$ cat src/rtl/pseudo_spi_pkg.sv
// pseudo_spi_pkg: shared state/phase encodings and latency helper
// for the pseudo-SPI SRAM streamer.
package pseudo_spi_pkg;

  typedef enum logic [2:0] {
    ST_IDLE,
    ST_READ,
    ST_LOAD,
    ST_SHIFT,
    ST_WRITE,
    ST_NEXT,
    ST_LATCH,
    ST_DONE
  } state_e;

  typedef enum logic [1:0] {
    Q0,
    Q1,
    Q2,
    Q3
  } quarter_e;

  // Edge index after which DONE is high, START sampled at edge 0.
  function automatic int unsigned xfer_cycles(
    input int unsigned n,
    input int unsigned w,
    input int unsigned d,
    input int unsigned c
  );
    if (n == 0) return 1;
    return n * (3 + c + 4 * w * (d + 1)) + (d + 1) + 1;
  endfunction

endpackage

$ cat src/rtl/pseudo_spi_phase_gen.sv
// pseudo_spi_phase_gen: divider and quarter counter producing the
// two-phase non-overlapping clocks and per-bit strobes.
module pseudo_spi_phase_gen
  import pseudo_spi_pkg::*;
#(
  parameter int FREQ_DIV_WIDTH = 8
) (
  input  logic                      CLK,
  input  logic                      RST,
  input  logic                      en,
  input  logic [FREQ_DIV_WIDTH-1:0] div,
  output logic                      sclk1,
  output logic                      sclk2,
  output logic                      shift_stb,
  output logic                      sample_stb,
  output logic                      bit_end
);

  logic [FREQ_DIV_WIDTH-1:0] div_cnt;
  quarter_e                  quarter;
  logic                      q_end;
  logic                      q3_last;

  assign q_end = (div_cnt == div);

  always_ff @(posedge CLK or posedge RST) begin
    if (RST) begin
      div_cnt <= '0;
      quarter <= Q0;
    end else if (!en) begin
      div_cnt <= '0;
      quarter <= Q0;
    end else if (q_end) begin
      div_cnt <= '0;
      quarter <= quarter_e'(quarter + 2'd1);
    end else begin
      div_cnt <= div_cnt + 1'b1;
    end
  end

  assign q3_last    = en && (quarter == Q3) && q_end;
  assign sclk1      = en && (quarter == Q1);
  assign sclk2      = en && (quarter == Q3);
  assign sample_stb = q3_last;
  assign shift_stb  = q3_last;
  assign bit_end    = q3_last;

endmodule

$ cat src/rtl/pseudo_spi_xfer.sv
// pseudo_spi_xfer: walks an SRAM region, shifts each word out on
// SCLK1/SCLK2 and optionally writes the captured return word back.
module pseudo_spi_xfer
  import pseudo_spi_pkg::*;
#(
  parameter int MEMORY_DATA_WIDTH = 8,
  parameter int MEMORY_ADDR_WIDTH = 9,
  parameter int RESERVED_DATA_LEN = 8,
  parameter int FREQ_DIV_WIDTH    = 8
) (
  input  logic                         CLK,
  input  logic                         RST,
  input  logic                         START,
  input  logic [MEMORY_ADDR_WIDTH-1:0] ADDR_BGN,
  input  logic [RESERVED_DATA_LEN-1:0] DATA_LEN,
  input  logic [FREQ_DIV_WIDTH-1:0]    FREQ_DIV,
  input  logic                         MSB_FIRST,
  input  logic                         ADDR_DEC,
  input  logic                         CAPTURE_EN,
  input  logic [MEMORY_DATA_WIDTH-1:0] PI,
  input  logic                         SPI_SI,
  output logic                         SCLK1,
  output logic                         SCLK2,
  output logic                         LAT,
  output logic                         SPI_SO,
  output logic [MEMORY_ADDR_WIDTH-1:0] A,
  output logic                         CEN,
  output logic                         WEN,
  output logic [MEMORY_DATA_WIDTH-1:0] PO,
  output logic                         BUSY,
  output logic                         DONE
);

  localparam int W  = MEMORY_DATA_WIDTH;
  localparam int BW = $clog2(W + 1);

  state_e state, state_d;

  logic [MEMORY_ADDR_WIDTH-1:0] addr_q;
  logic [RESERVED_DATA_LEN-1:0] len_q;
  logic [RESERVED_DATA_LEN-1:0] words_left;
  logic [FREQ_DIV_WIDTH-1:0]    div_q;
  logic                         msb_q;
  logic                         dec_q;
  logic                         cap_q;
  logic [W-1:0]                 sreg;
  logic [W-1:0]                 crx;
  logic [BW-1:0]                bit_cnt;
  logic [FREQ_DIV_WIDTH-1:0]    lat_cnt;
  logic                         done_q;
  logic [31:0]                  elapsed;

  logic start_ok;
  logic sclk1, sclk2, shift_stb, sample_stb, bit_end;

  // A START landing on the DONE pulse is dropped via done_q.
  assign start_ok = START && (state == ST_IDLE) && !done_q;

  pseudo_spi_phase_gen #(
    .FREQ_DIV_WIDTH(FREQ_DIV_WIDTH)
  ) u_phase (
    .CLK       (CLK),
    .RST       (RST),
    .en        (state == ST_SHIFT),
    .div       (div_q),
    .sclk1     (sclk1),
    .sclk2     (sclk2),
    .shift_stb (shift_stb),
    .sample_stb(sample_stb),
    .bit_end   (bit_end)
  );

  always_ff @(posedge CLK or posedge RST) begin
    if (RST) state <= ST_IDLE;
    else     state <= state_d;
  end

  always_comb begin
    state_d = state;
    unique case (state)
      ST_IDLE: begin
        if (start_ok)
          state_d = (DATA_LEN == '0) ? ST_DONE : ST_READ;
      end
      ST_READ:  state_d = ST_LOAD;
      ST_LOAD:  state_d = ST_SHIFT;
      ST_SHIFT: begin
        if (bit_end && bit_cnt == BW'(1))
          state_d = cap_q ? ST_WRITE : ST_NEXT;
      end
      ST_WRITE: state_d = ST_NEXT;
      ST_NEXT: begin
        state_d = (words_left == RESERVED_DATA_LEN'(1))
                ? ST_LATCH : ST_READ;
      end
      ST_LATCH: begin
        if (lat_cnt == div_q) state_d = ST_DONE;
      end
      ST_DONE:  state_d = ST_IDLE;
      default:  state_d = ST_IDLE;
    endcase
  end

  always_ff @(posedge CLK or posedge RST) begin
    if (RST) begin
      addr_q     <= '0;
      len_q      <= '0;
      words_left <= '0;
      div_q      <= '0;
      msb_q      <= 1'b0;
      dec_q      <= 1'b0;
      cap_q      <= 1'b0;
      sreg       <= '0;
      crx        <= '0;
      bit_cnt    <= '0;
      lat_cnt    <= '0;
      done_q     <= 1'b0;
    end else begin
      if (start_ok) begin
        addr_q     <= ADDR_BGN;
        len_q      <= DATA_LEN;
        words_left <= DATA_LEN;
        div_q      <= FREQ_DIV;
        msb_q      <= MSB_FIRST;
        dec_q      <= ADDR_DEC;
        cap_q      <= CAPTURE_EN;
      end
      if (state == ST_LOAD) begin
        sreg    <= PI;
        crx     <= '0;
        bit_cnt <= BW'(W);
      end
      if (shift_stb)
        sreg <= msb_q ? (sreg << 1) : (sreg >> 1);
      if (sample_stb)
        crx <= msb_q ? {crx[W-2:0], SPI_SI}
                     : {SPI_SI, crx[W-1:1]};
      if (bit_end)
        bit_cnt <= bit_cnt - 1'b1;
      if (state == ST_NEXT) begin
        addr_q     <= dec_q ? addr_q - 1'b1 : addr_q + 1'b1;
        words_left <= words_left - 1'b1;
      end
      lat_cnt <= (state == ST_LATCH) ? lat_cnt + 1'b1 : '0;
      done_q  <= (state == ST_DONE);
    end
  end

  assign SCLK1  = sclk1;
  assign SCLK2  = sclk2;
  assign LAT    = (state == ST_LATCH);
  assign SPI_SO = (state == ST_SHIFT) && (msb_q ? sreg[W-1] : sreg[0]);
  assign CEN    = !((state == ST_READ) || (state == ST_WRITE));
  assign WEN    = (state != ST_WRITE);
  assign A      = CEN ? '0 : addr_q;
  assign PO     = (state == ST_WRITE) ? crx : '0;
  assign BUSY   = (state != ST_IDLE) || done_q;
  assign DONE   = done_q;

  // Cycles since the accepted START, for the latency check only.
  always_ff @(posedge CLK or posedge RST) begin
    if (RST)                    elapsed <= '0;
    else if (start_ok)          elapsed <= '0;
    else if (state != ST_IDLE)  elapsed <= elapsed + 1'b1;
  end

  a_no_overlap: assert property (
    @(posedge CLK) disable iff (RST) !(SCLK1 && SCLK2));

  a_latency: assert property (
    @(posedge CLK) disable iff (RST)
    done_q |-> (elapsed == xfer_cycles(32'(len_q), 32'(W),
                                       32'(div_q), 32'(cap_q))));

endmodule

$ cat config.mk
export PLATFORM = asap7
export DESIGN_NAME = pseudo_spi_xfer
export DESIGN_NICKNAME = d
export VERILOG_FILES = /design/src/rtl/pseudo_spi_pkg.sv /design/src/rtl/pseudo_spi_phase_gen.sv /design/src/rtl/pseudo_spi_xfer.sv
export SDC_FILE = /design/constraint.sdc
export NUM_CORES = 1
export LEC_CHECK = 0
export BUFFER_PORTS_ARGS = -buffer_cell BUFx2_ASAP7_75t_R
export CAP_MARGIN = 20
export CORE_ASPECT_RATIO = 0.8
export CORE_UTILIZATION = 45
export CORNER = BC
export DETAILED_ROUTE_END_ITERATION = 8
export GPL_TIMING_DRIVEN = 0
export MAX_ROUTING_LAYER = M5
export PLACE_DENSITY_LB_ADDON = 0.12
export SYNTH_ARGS = -nofsm -noshare
export SYNTH_HDL_FRONTEND = slang
export SYNTH_SLANG_ARGS = --single-unit
$ cat constraint.sdc
# times in ps, capacitances in fF
create_clock -name CLK -period 481 [get_ports CLK]
set_input_delay 48.1 -clock CLK [delete_from_list [all_inputs] [get_ports CLK]]
set_output_delay 48.1 -clock CLK [all_outputs]
set_load 1 [all_outputs]
==> flow_summary.ini, run 1 <==
[synth]
number_of_distinct_standard_cells_referenced_by_the_synthesized_netlist = 36
yosys_warnings = 1
synth_sequential_area_ratio_pct = 42.4
synth-seq-cells = 70
post_syn_area_um2 = 62.6
ys_dominant_reg_cell = DFFASRHQNx1_ASAP7_75t_R
avgSynthCellArea_um2 = 0.143
async_flop_share_pct = 100
post_synth_inst_count = 438

[drt]
detailroute.via_count = 4612
drt-wirelength-per-cell_um = 1.98
vias_per_cell = 6.97
final_routed_wirelength_across_all_metal_layers_mm = 1.31
detail-route-antenna-nets = 0
iteration_0_drc_markers = 140
drc_errors = 0
drt_first_pass_iters = 3

[clocking]
cts_resized = 0
clock-sinks = 70
cts-htree-levels = 3
worstSkewPairLatency_ps = 46
clockRootBuffer = BUFx4_ASAP7_75t_R
cts_tree = done
cts_made_buffers = 9
holdBufCountCts = 0
postCtsSetupBuffers = 0
clk_pin_slew_ps = 16
cts-root-to-sink-buffers = 2

[finish]
design.final.nets = 624
drive_gt1_share_pct = 34.1
layout.core_utilization_pct = 55.4
most-common-layout-cells = BUFx2_ASAP7_75t_R, DFFASRHQNx1_ASAP7_75t_R, TIEHIx1_ASAP7_75t_R
layout_commonest_cell = BUFx2_ASAP7_75t_R
insertedDiodeCount = 0
syn2layout_area_growth_pct = 19.1

[floorplanning]
pin_count = 65
placeable_core_area_um2 = 135
die_w_um = 15.2
effective_utilization_at_floorplan_pct = 46.5
die_h_um = 12.6
placement_rows = 38
die_area_um2 = 191

[timing]
final.setup.tns_ps = 0
min_period_over_period_pct = 55.4
drv_slew = 0
fin_skew_ps = 2.88
setup-violations-final = 0
hold_violations = 0
tightestPinTransition_ps = 135
grt_setup_unrepaired = false
final_period_minus_worst_setup_slack_ps = 266
final_critical_path_setup_slack_ps = 215
fmax_ghz = 3.75
max_slew_margin_pct = 58.0

[grt]
first_pass_grt_wire_length_mm = 2.11
grt-ovfl-total = 0
pin_count_of_the_biggest_net_entering_global_routing = 38
globalRouteTotalUtil_pct = 11.1
number_of_global_route_vias_before_repair = 4256

[worst_setup_path]
worst-path-max-fanout = 10
max_stage_delay_ps = 57
standard_cell_with_the_maximum_stage_delay_on_the_critical_path = DFFASRHQNx1_ASAP7_75t_R
signal_arrival_time_at_the_worst_endpoint_ps = 218
cp_top_family = buffers and inverters
critical_path_s_most_frequent_cell = BUFx2_ASAP7_75t_R
path_cells = INVx1 -> AND3x1 -> BUFx2 -> OA211x2 -> BUFx2
critical_path_buf_inv_count = 3
crit_path_launch_type = register
setup.worst_path.end_class = output pin
criticalPathCategory = register to output pin
worst_ep_required_time_ps = 433

[placed_design]
finalWeightedCongestion = 0.631
numPortBuffers = 64
dpl.hpwl_um = 960
dp_slack_ps = 242

[run]
maxCapViolCount = 0

[run_status]
run_status = finished, final reports clean

[pwr]
p_leak_nw = 38.1
peakVddDrop_mv = 3.66
power.density_nw_per_um2 = 14100

[worst_hold_path]
worstHoldPathType = primary input to register
-- flip-flops by register name, summed over array words and instances (netlist names) --
name             cells
crx                  8
sreg                 8
state                3
bit_cnt              4
DONE                 1
words_left           8
lat_cnt              8
msb_q                1
u_phase.quarter      2
div_q                8
addr_q               9
cap_q                1
u_phase.div_cnt      8
dec_q                1
-- synth_stat cells (16+ instances only) --
cell	number	area (µm²)
XOR2x2_ASAP7_75t_R	22	3.53
AND3x1_ASAP7_75t_R	33	2.89
NAND2x1_ASAP7_75t_R	45	3.94
DFFASRHQNx1_ASAP7_75t_R	70	26.5
NOR2x1_ASAP7_75t_R	17	1.49
AND2x2_ASAP7_75t_R	20	1.75
INVx1_ASAP7_75t_R	30	1.31
BUFx2_ASAP7_75t_R	23	1.68
OR3x1_ASAP7_75t_R	16	1.40
OA21x2_ASAP7_75t_R	20	2.04
AO21x1_ASAP7_75t_R	29	2.54
OAI21x1_ASAP7_75t_R	18	2.10
-- routing by layer --
layer  track usage, %  up-vias  routed length [µm]  part of all wire [%]
M7                  -        -                   0                     0
M6                  -        0                   0                     0
M5               2.09        0                  32                   2.4
M4               2.66       42                  96                   7.3
M3               15.5      239                 595                    45
M2               21.6     2577                 583                    45
M1                  -     1754                   -                     -
-- cells by family (layout without fill, tap and decap cells) --
| group | count (synthesis) | count (layout) | synth area share, % |
|---|---|---|---|
| AND/OR/NAND/NOR | 171 | 171 | 25.1 |
| AO/OA/AOI/OAI | 113 | 113 | 20.2 |
| flip-flops | 70 | 70 | 42.4 |
| buffers and inverters | 57 | 136 | 5.54 |
| XOR/XNOR | 25 | 25 | 6.40 |
| adder cells (fa/ha/maj) | 1 | 1 | 0.326 |
| other | 1 | 70 | 0.0698 |
-- power by group --
group / switching (mW) / total, mW / internal (mW)
Clock: 0.0738 / 0.163 / 0.0890
Combinational: 0.276 / 0.554 / 0.277
Sequential: 0.0683 / 0.336 / 0.268
Total: 0.418 / 1.05 / 0.634
-- final timing paths --
kind	startpoint	endpoint	slack [ps]	cells after the start
worst max register to register	dec_q$_DFFE_PP0P_	addr_q[8]$_DFFE_PP0P_	237	7
min in group asynchronous	RST	crx[2]$_DFFE_PP0P_	27	2
worst max-delay path	state[1]$_DFFE_PP0P_	SPI_SO	215	5
worst min register to register	bit_cnt[3]$_DFFE_PP0P_	bit_cnt[3]$_DFFE_PP0P_	40	1
worst min-delay path	ADDR_DEC	dec_q$_DFFE_PP0P_	15	2
max in group asynchronous	RST	div_q[3]$_DFFE_PP0P_	383	3
-- through the flow --
stage	instances	hold slack, ps	area [µm²]	total power [mW]
2_1_floorplan	507	38.1	65.7	0.809
5_1_grt	662	11.8	74.6	1.09
6_report	662	14.8	74.6	1.05
3_3_place_gp	647	39.1	72.5	0.885
4_1_cts	662	13.2	74.6	1.06
3_5_place_dp	648	39.4	72.9	0.892
-- area by class of cell --
type	instances	area, µm²
Multi-Input combinational cell	310	32.6
Timing Repair Buffer	65	4.99
Tap cell	76	2.22
Fill cell	774	60.0
Inverter	31	1.43
Buffer	26	2.06
Tie cell	70	3.06
Sequential cell	70	26.5
Clock buffer	14	1.75
(Power assumes the default switching activity.)
==> run 2, diff against run 1 <==
clock period = 249 ps   (was 481 ps; I/O delays follow)
==> flow_summary.ini, run 2 (synthesized netlist as in run 1, its figures left out) <==
[worst_setup_path]
max_stage_delay_ps = 39
signal_arrival_time_at_the_worst_endpoint_ps = 269
crit_path_launch_type = register
worst-path-max-fanout = 9
cp_top_family = buffers and inverters
path_cells = BUFx2 -> INVx1 -> FAx1 -> BUFx3 -> AND4x1 -> AND5x1 -> OA211x2 -> AO221x1
critical_path_buf_inv_count = 3
standard_cell_with_the_maximum_stage_delay_on_the_critical_path = DFFASRHQNx1_ASAP7_75t_R
worst_ep_required_time_ps = 282
criticalPathCategory = register to register
setup.worst_path.end_class = register

[drt]
detailroute.via_count = 4716
detail_route.wirelength.m2_um = 572
vias_per_cell = 6.86
final_routed_wirelength_across_all_metal_layers_mm = 1.31
drt_first_pass_iters = 4
iteration_0_drc_markers = 129
drc_errors = 0
detail-route-antenna-nets = 0
route.m3.wl_um = 607
m4RoutedLength_um = 103
drt-wirelength-per-cell_um = 1.91

[finish]
registers.top_by_ff_count = addr_q
syn2layout_area_growth_pct = 22.1
largest_register_ff_count = 9
layout.filler_cells = 758
stdcell_area_um2 = 76.5
insertedDiodeCount = 0
layout_commonest_cell = BUFx2_ASAP7_75t_R
most-common-layout-cells = BUFx2_ASAP7_75t_R, DFFASRHQNx1_ASAP7_75t_R, TIEHIx1_ASAP7_75t_R
drive_gt1_share_pct = 37.0
post_layout_nonfiller_instances = 687
design.final.nets = 649

[grt]
globalRouteTotalUtil_pct = 11.1
grt-ovfl-total = 0
first_pass_grt_wire_length_mm = 2.12
pin_count_of_the_biggest_net_entering_global_routing = 38
number_of_global_route_vias_before_repair = 4332

[timing]
min_period_over_period_pct = 94.8
tightestPinTransition_ps = 132
fmax_ghz = 4.24
setup-violations-final = 0
hold_violations = 0
drv_slew = 0
fin_skew_ps = 2.77
final_period_minus_worst_setup_slack_ps = 236
max_slew_margin_pct = 58.8
grt_setup_unrepaired = false
final_critical_path_setup_slack_ps = 12.9
final.setup.tns_ps = 0

[placed_design]
placed_cells = 648
finalWeightedCongestion = 0.631
placement.cell_area_um2 = 72.9
dpl.hpwl_um = 960
dp_slack_ps = 10.3
numPortBuffers = 64

[floorplanning]
placeable_core_area_um2 = 135
die_w_um = 15.2
placement_rows = 38
die_h_um = 12.6
effective_utilization_at_floorplan_pct = 46.5
pin_count = 65
die_area_um2 = 191

[clocking]
clk_pin_slew_ps = 16
cts_made_buffers = 9
worstSkewPairLatency_ps = 46
clockRootBuffer = BUFx4_ASAP7_75t_R
cts_tree = done
clock-sinks = 70
cts-root-to-sink-buffers = 2
cts-htree-levels = 3

[worst_hold_path]
worstHoldPathType = primary input to register

[run_status]
run_status = finished, final reports clean

[pwr]
peakVddDrop_mv = 7.40
p_leak_nw = 39.3
power.density_nw_per_um2 = 26800

[run]
maxCapViolCount = 0
## run 2: what timing repair did
item,CTS,global route
hold buffers,19,4
setup buffers,0,2
setup endpoints to repair,0,2
hold endpoints to repair,19,4
gates resized for setup,0,1
## run 2: tightest hold or removal path: cells and delay by family
family          cells  cell delay (ps)
compound gates      2               25
buf+inv             1               11
## run 2: cell type report
type / count / area, µm² / share of cell area (%)
buffer: 26 / 2.06 / 2.69
inverter: 31 / 1.44 / 1.89
tie: 70 / 3.06 / 4.00
sequential: 70 / 26.5 / 34.7
clock buffer: 14 / 1.75 / 2.29
tap: 76 / 2.22 / 2.90
multi-input combinational: 310 / 32.6 / 42.6
timing repair buffer: 90 / 6.84 / 8.94
## run 2: path summary, 6_finish.rpt
kind / cells past startpoint / slack (ps) / startpoint / endpoint
max reg2reg: 8 / 13 / dec_q$_DFFE_PP0P_ / addr_q[8]$_DFFE_PP0P_
min in group asynchronous: 2 / 4 / RST / crx[2]$_DFFE_PP0P_
max: 8 / 13 / dec_q$_DFFE_PP0P_ / addr_q[8]$_DFFE_PP0P_
min: 3 / 2 / ADDR_BGN[7] / addr_q[7]$_DFFE_PP0P_
max in group asynchronous: 3 / 173 / RST / div_q[3]$_DFFE_PP0P_
min reg2reg: 1 / 39 / bit_cnt[3]$_DFFE_PP0P_ / bit_cnt[3]$_DFFE_PP0P_
## run 2: layer usage
| metal | track usage (%) | part of all wire (%) | vias up |
|---|---|---|---|
| M1 | - | - | 1804 |
| M2 | 21.6 | 44 | 2635 |
| M3 | 15.6 | 46 | 235 |
| M4 | 2.68 | 7.8 | 42 |
| M5 | 2.07 | 2.2 | 0 |
| M6 | - | 0 | 0 |
| M7 | - | 0 | - |
## run 2: power breakdown
part           total [mW]  internal, mW  switching, mW
Sequential          0.651         0.518          0.133
Combinational        1.09         0.551          0.537
Clock               0.314         0.172          0.143
## run 2: per-stage QoR
| step | hold slack, ps | utilization (%) | power, mW |
|---|---|---|---|
| finish | 1.68 | 56.8 | 2.05 |
| CTS | 0.134 | 56.5 | 2.05 |
| global placement | 39.1 | 53.9 | 1.71 |
| floorplan | 29.7 | - | 1.56 |
| detailed placement | 39.4 | 54.1 | 1.72 |
| global route | 0.579 | 56.8 | 2.13 |
==> run 3, diff against run 2 <==
PLACE_DENSITY = 0.68   (was unset)
PLACE_DENSITY_LB_ADDON = unset   (was 0.12)
==> flow_summary.ini, run 3 (synthesized netlist as in run 1, its figures left out) <==
[drt]
drt_first_pass_iters = 3
detailroute.via_count = 4906
m4RoutedLength_um = 119
detail-route-antenna-nets = 0
drc_errors = 0
detail_route.wirelength.m2_um = 536
route.m3.wl_um = 628
vias_per_cell = 6.97
drt-wirelength-per-cell_um = 1.88
iteration_0_drc_markers = 111
final_routed_wirelength_across_all_metal_layers_mm = 1.33

[finish]
registers.top_by_ff_count = addr_q
most-common-layout-cells = BUFx2_ASAP7_75t_R, DFFASRHQNx1_ASAP7_75t_R, TIEHIx1_ASAP7_75t_R
layout_commonest_cell = BUFx2_ASAP7_75t_R
post_layout_nonfiller_instances = 704
syn2layout_area_growth_pct = 23.9
largest_register_ff_count = 9
insertedDiodeCount = 0
design.final.nets = 665
drive_gt1_share_pct = 38.5

[timing]
whs_ps = 2.78
tightestPinTransition_ps = 116
fmax_ghz = 4.22
max_slew_margin_pct = 63.7
final_period_minus_worst_setup_slack_ps = 237
min_period_over_period_pct = 95.2
fin_skew_ps = 3.36
drv_slew = 0
final_critical_path_setup_slack_ps = 11.9
final.setup.tns_ps = 0
hold_violations = 0
setup-violations-final = 0
grt_setup_unrepaired = false

[grt]
number_of_global_route_vias_before_repair = 4489
grt-ovfl-total = 0
globalRouteTotalUtil_pct = 11.2
first_pass_grt_wire_length_mm = 2.13
pin_count_of_the_biggest_net_entering_global_routing = 40

[placed_design]
dpl.hpwl_um = 944
finalWeightedCongestion = 0.630
dp_slack_ps = 8.16
numPortBuffers = 64
placed_cells = 648

[pwr]
power.clock.fraction_pct = 14.9
swShare_pct = 40.1
p_leak_nw = 39.9
combinationalPowerShare_pct = 53.8
power.density_nw_per_um2 = 26500
netSwitchingPower_uw = 825
pwr-share-seq_pct = 31.3
internal_power_mw = 1.23
peakVddDrop_mv = 6.60

[floorplanning]
placeable_core_area_um2 = 135
pin_count = 65
die_area_um2 = 191
die_w_um = 15.2
placement_rows = 38
die_h_um = 12.6
effective_utilization_at_floorplan_pct = 46.5

[worst_hold_path]
worstHoldPathType = primary input to register
hold_path_depth = 3

[clocking]
cts_made_buffers = 9
clk_pin_slew_ps = 17
worstSkewPairLatency_ps = 48
cts-root-to-sink-buffers = 2
clockRootBuffer = BUFx4_ASAP7_75t_R
clock-sinks = 70
cts-htree-levels = 3
cts_tree = done

[run]
maxCapViolCount = 0

[worst_setup_path]
signal_arrival_time_at_the_worst_endpoint_ps = 271
crit_path_launch_type = register
worst_ep_required_time_ps = 283
criticalPathCategory = register to register
setup.worst_path.end_class = register
r2r_cells = 8
worst-path-max-fanout = 9

[run_status]
run_status = finished, final reports clean
run 3: routing by layer:
metal | vias up | GRT usage, % | part of all wire, %
M3 | 282 | 16.0 | 47
M2 | 2732 | 20.5 | 40
M5 | 0 | 2.58 | 3.2
M4 | 55 | 3.16 | 9.0
M6 | 0 | - | 0
M7 | - | - | 0
M1 | 1837 | - | -
run 3: area by class of cell:
class,instances,area (µm²)
clock buffers,13,1.53
repair buffers,106,8.02
plain buffers,26,2.06
tie cells,70,3.06
inverters,31,1.43
fillers,725,57.0
multi-input cells,310,32.6
well taps,76,2.22
clock inverters,2,0.175
flip-flops and latches,70,26.5
run 3: final timing paths:
path,from,to,slack [ps]
worst max-delay path,dec_q$_DFFE_PP0P_,addr_q[8]$_DFFE_PP0P_,12
worst max register to register,dec_q$_DFFE_PP0P_,addr_q[8]$_DFFE_PP0P_,12
worst min register to register,bit_cnt[3]$_DFFE_PP0P_,bit_cnt[3]$_DFFE_PP0P_,39
worst min-delay path,DATA_LEN[0],words_left[0]$_DFFE_PP0P_,3
min in group asynchronous,RST,words_left[7]$_DFFE_PP0P_,10
max in group asynchronous,RST,lat_cnt[4]$_DFF_PP0_,167
run 3: critical path, cell delays in order (launching register included):
cell and delay [ps]:
DFFASRHQNx1_ASAP7_75t_R 40, BUFx2_ASAP7_75t_R 23, INVx1_ASAP7_75t_R 26, FAx1_ASAP7_75t_R 22
BUFx3_ASAP7_75t_R 20, AND4x1_ASAP7_75t_R 23, AND5x1_ASAP7_75t_R 32, OA211x2_ASAP7_75t_R 21
AO221x1_ASAP7_75t_R 14
run 3: power groups by stage:
| stage | clock [mW] | sequential (mW) | combinational, mW |
|---|---|---|---|
| 6_report | 0.307 | 0.644 | 1.11 |
| 5_1_grt | 0.326 | 0.653 | 1.15 |
| 4_1_cts | 0.313 | 0.648 | 1.08 |
| 3_5_place_dp | 0 | 0.657 | 1.06 |
| 3_3_place_gp | 0 | 0.658 | 1.05 |
| 2_1_floorplan | 0 | 0.639 | 0.923 |
run 3: per-stage QoR:
stage	cell area [µm²]	power, mW	util, %
after detailed placement	72.9	1.72	54.1
after global routing	77.6	2.13	57.6
final	77.6	2.06	57.6
after global placement	72.5	1.71	53.9
after floorplan	65.7	1.56	-
after CTS	76.3	2.04	56.7
run 3: repair_timing:
action                                 4_1_cts  5_1_grt
setup endpoints to repair                    0        3
gates resized for setup                      0        0
hold buffers                                24       14
setup buffers                                0        3
endpoints found under the hold margin       27       14
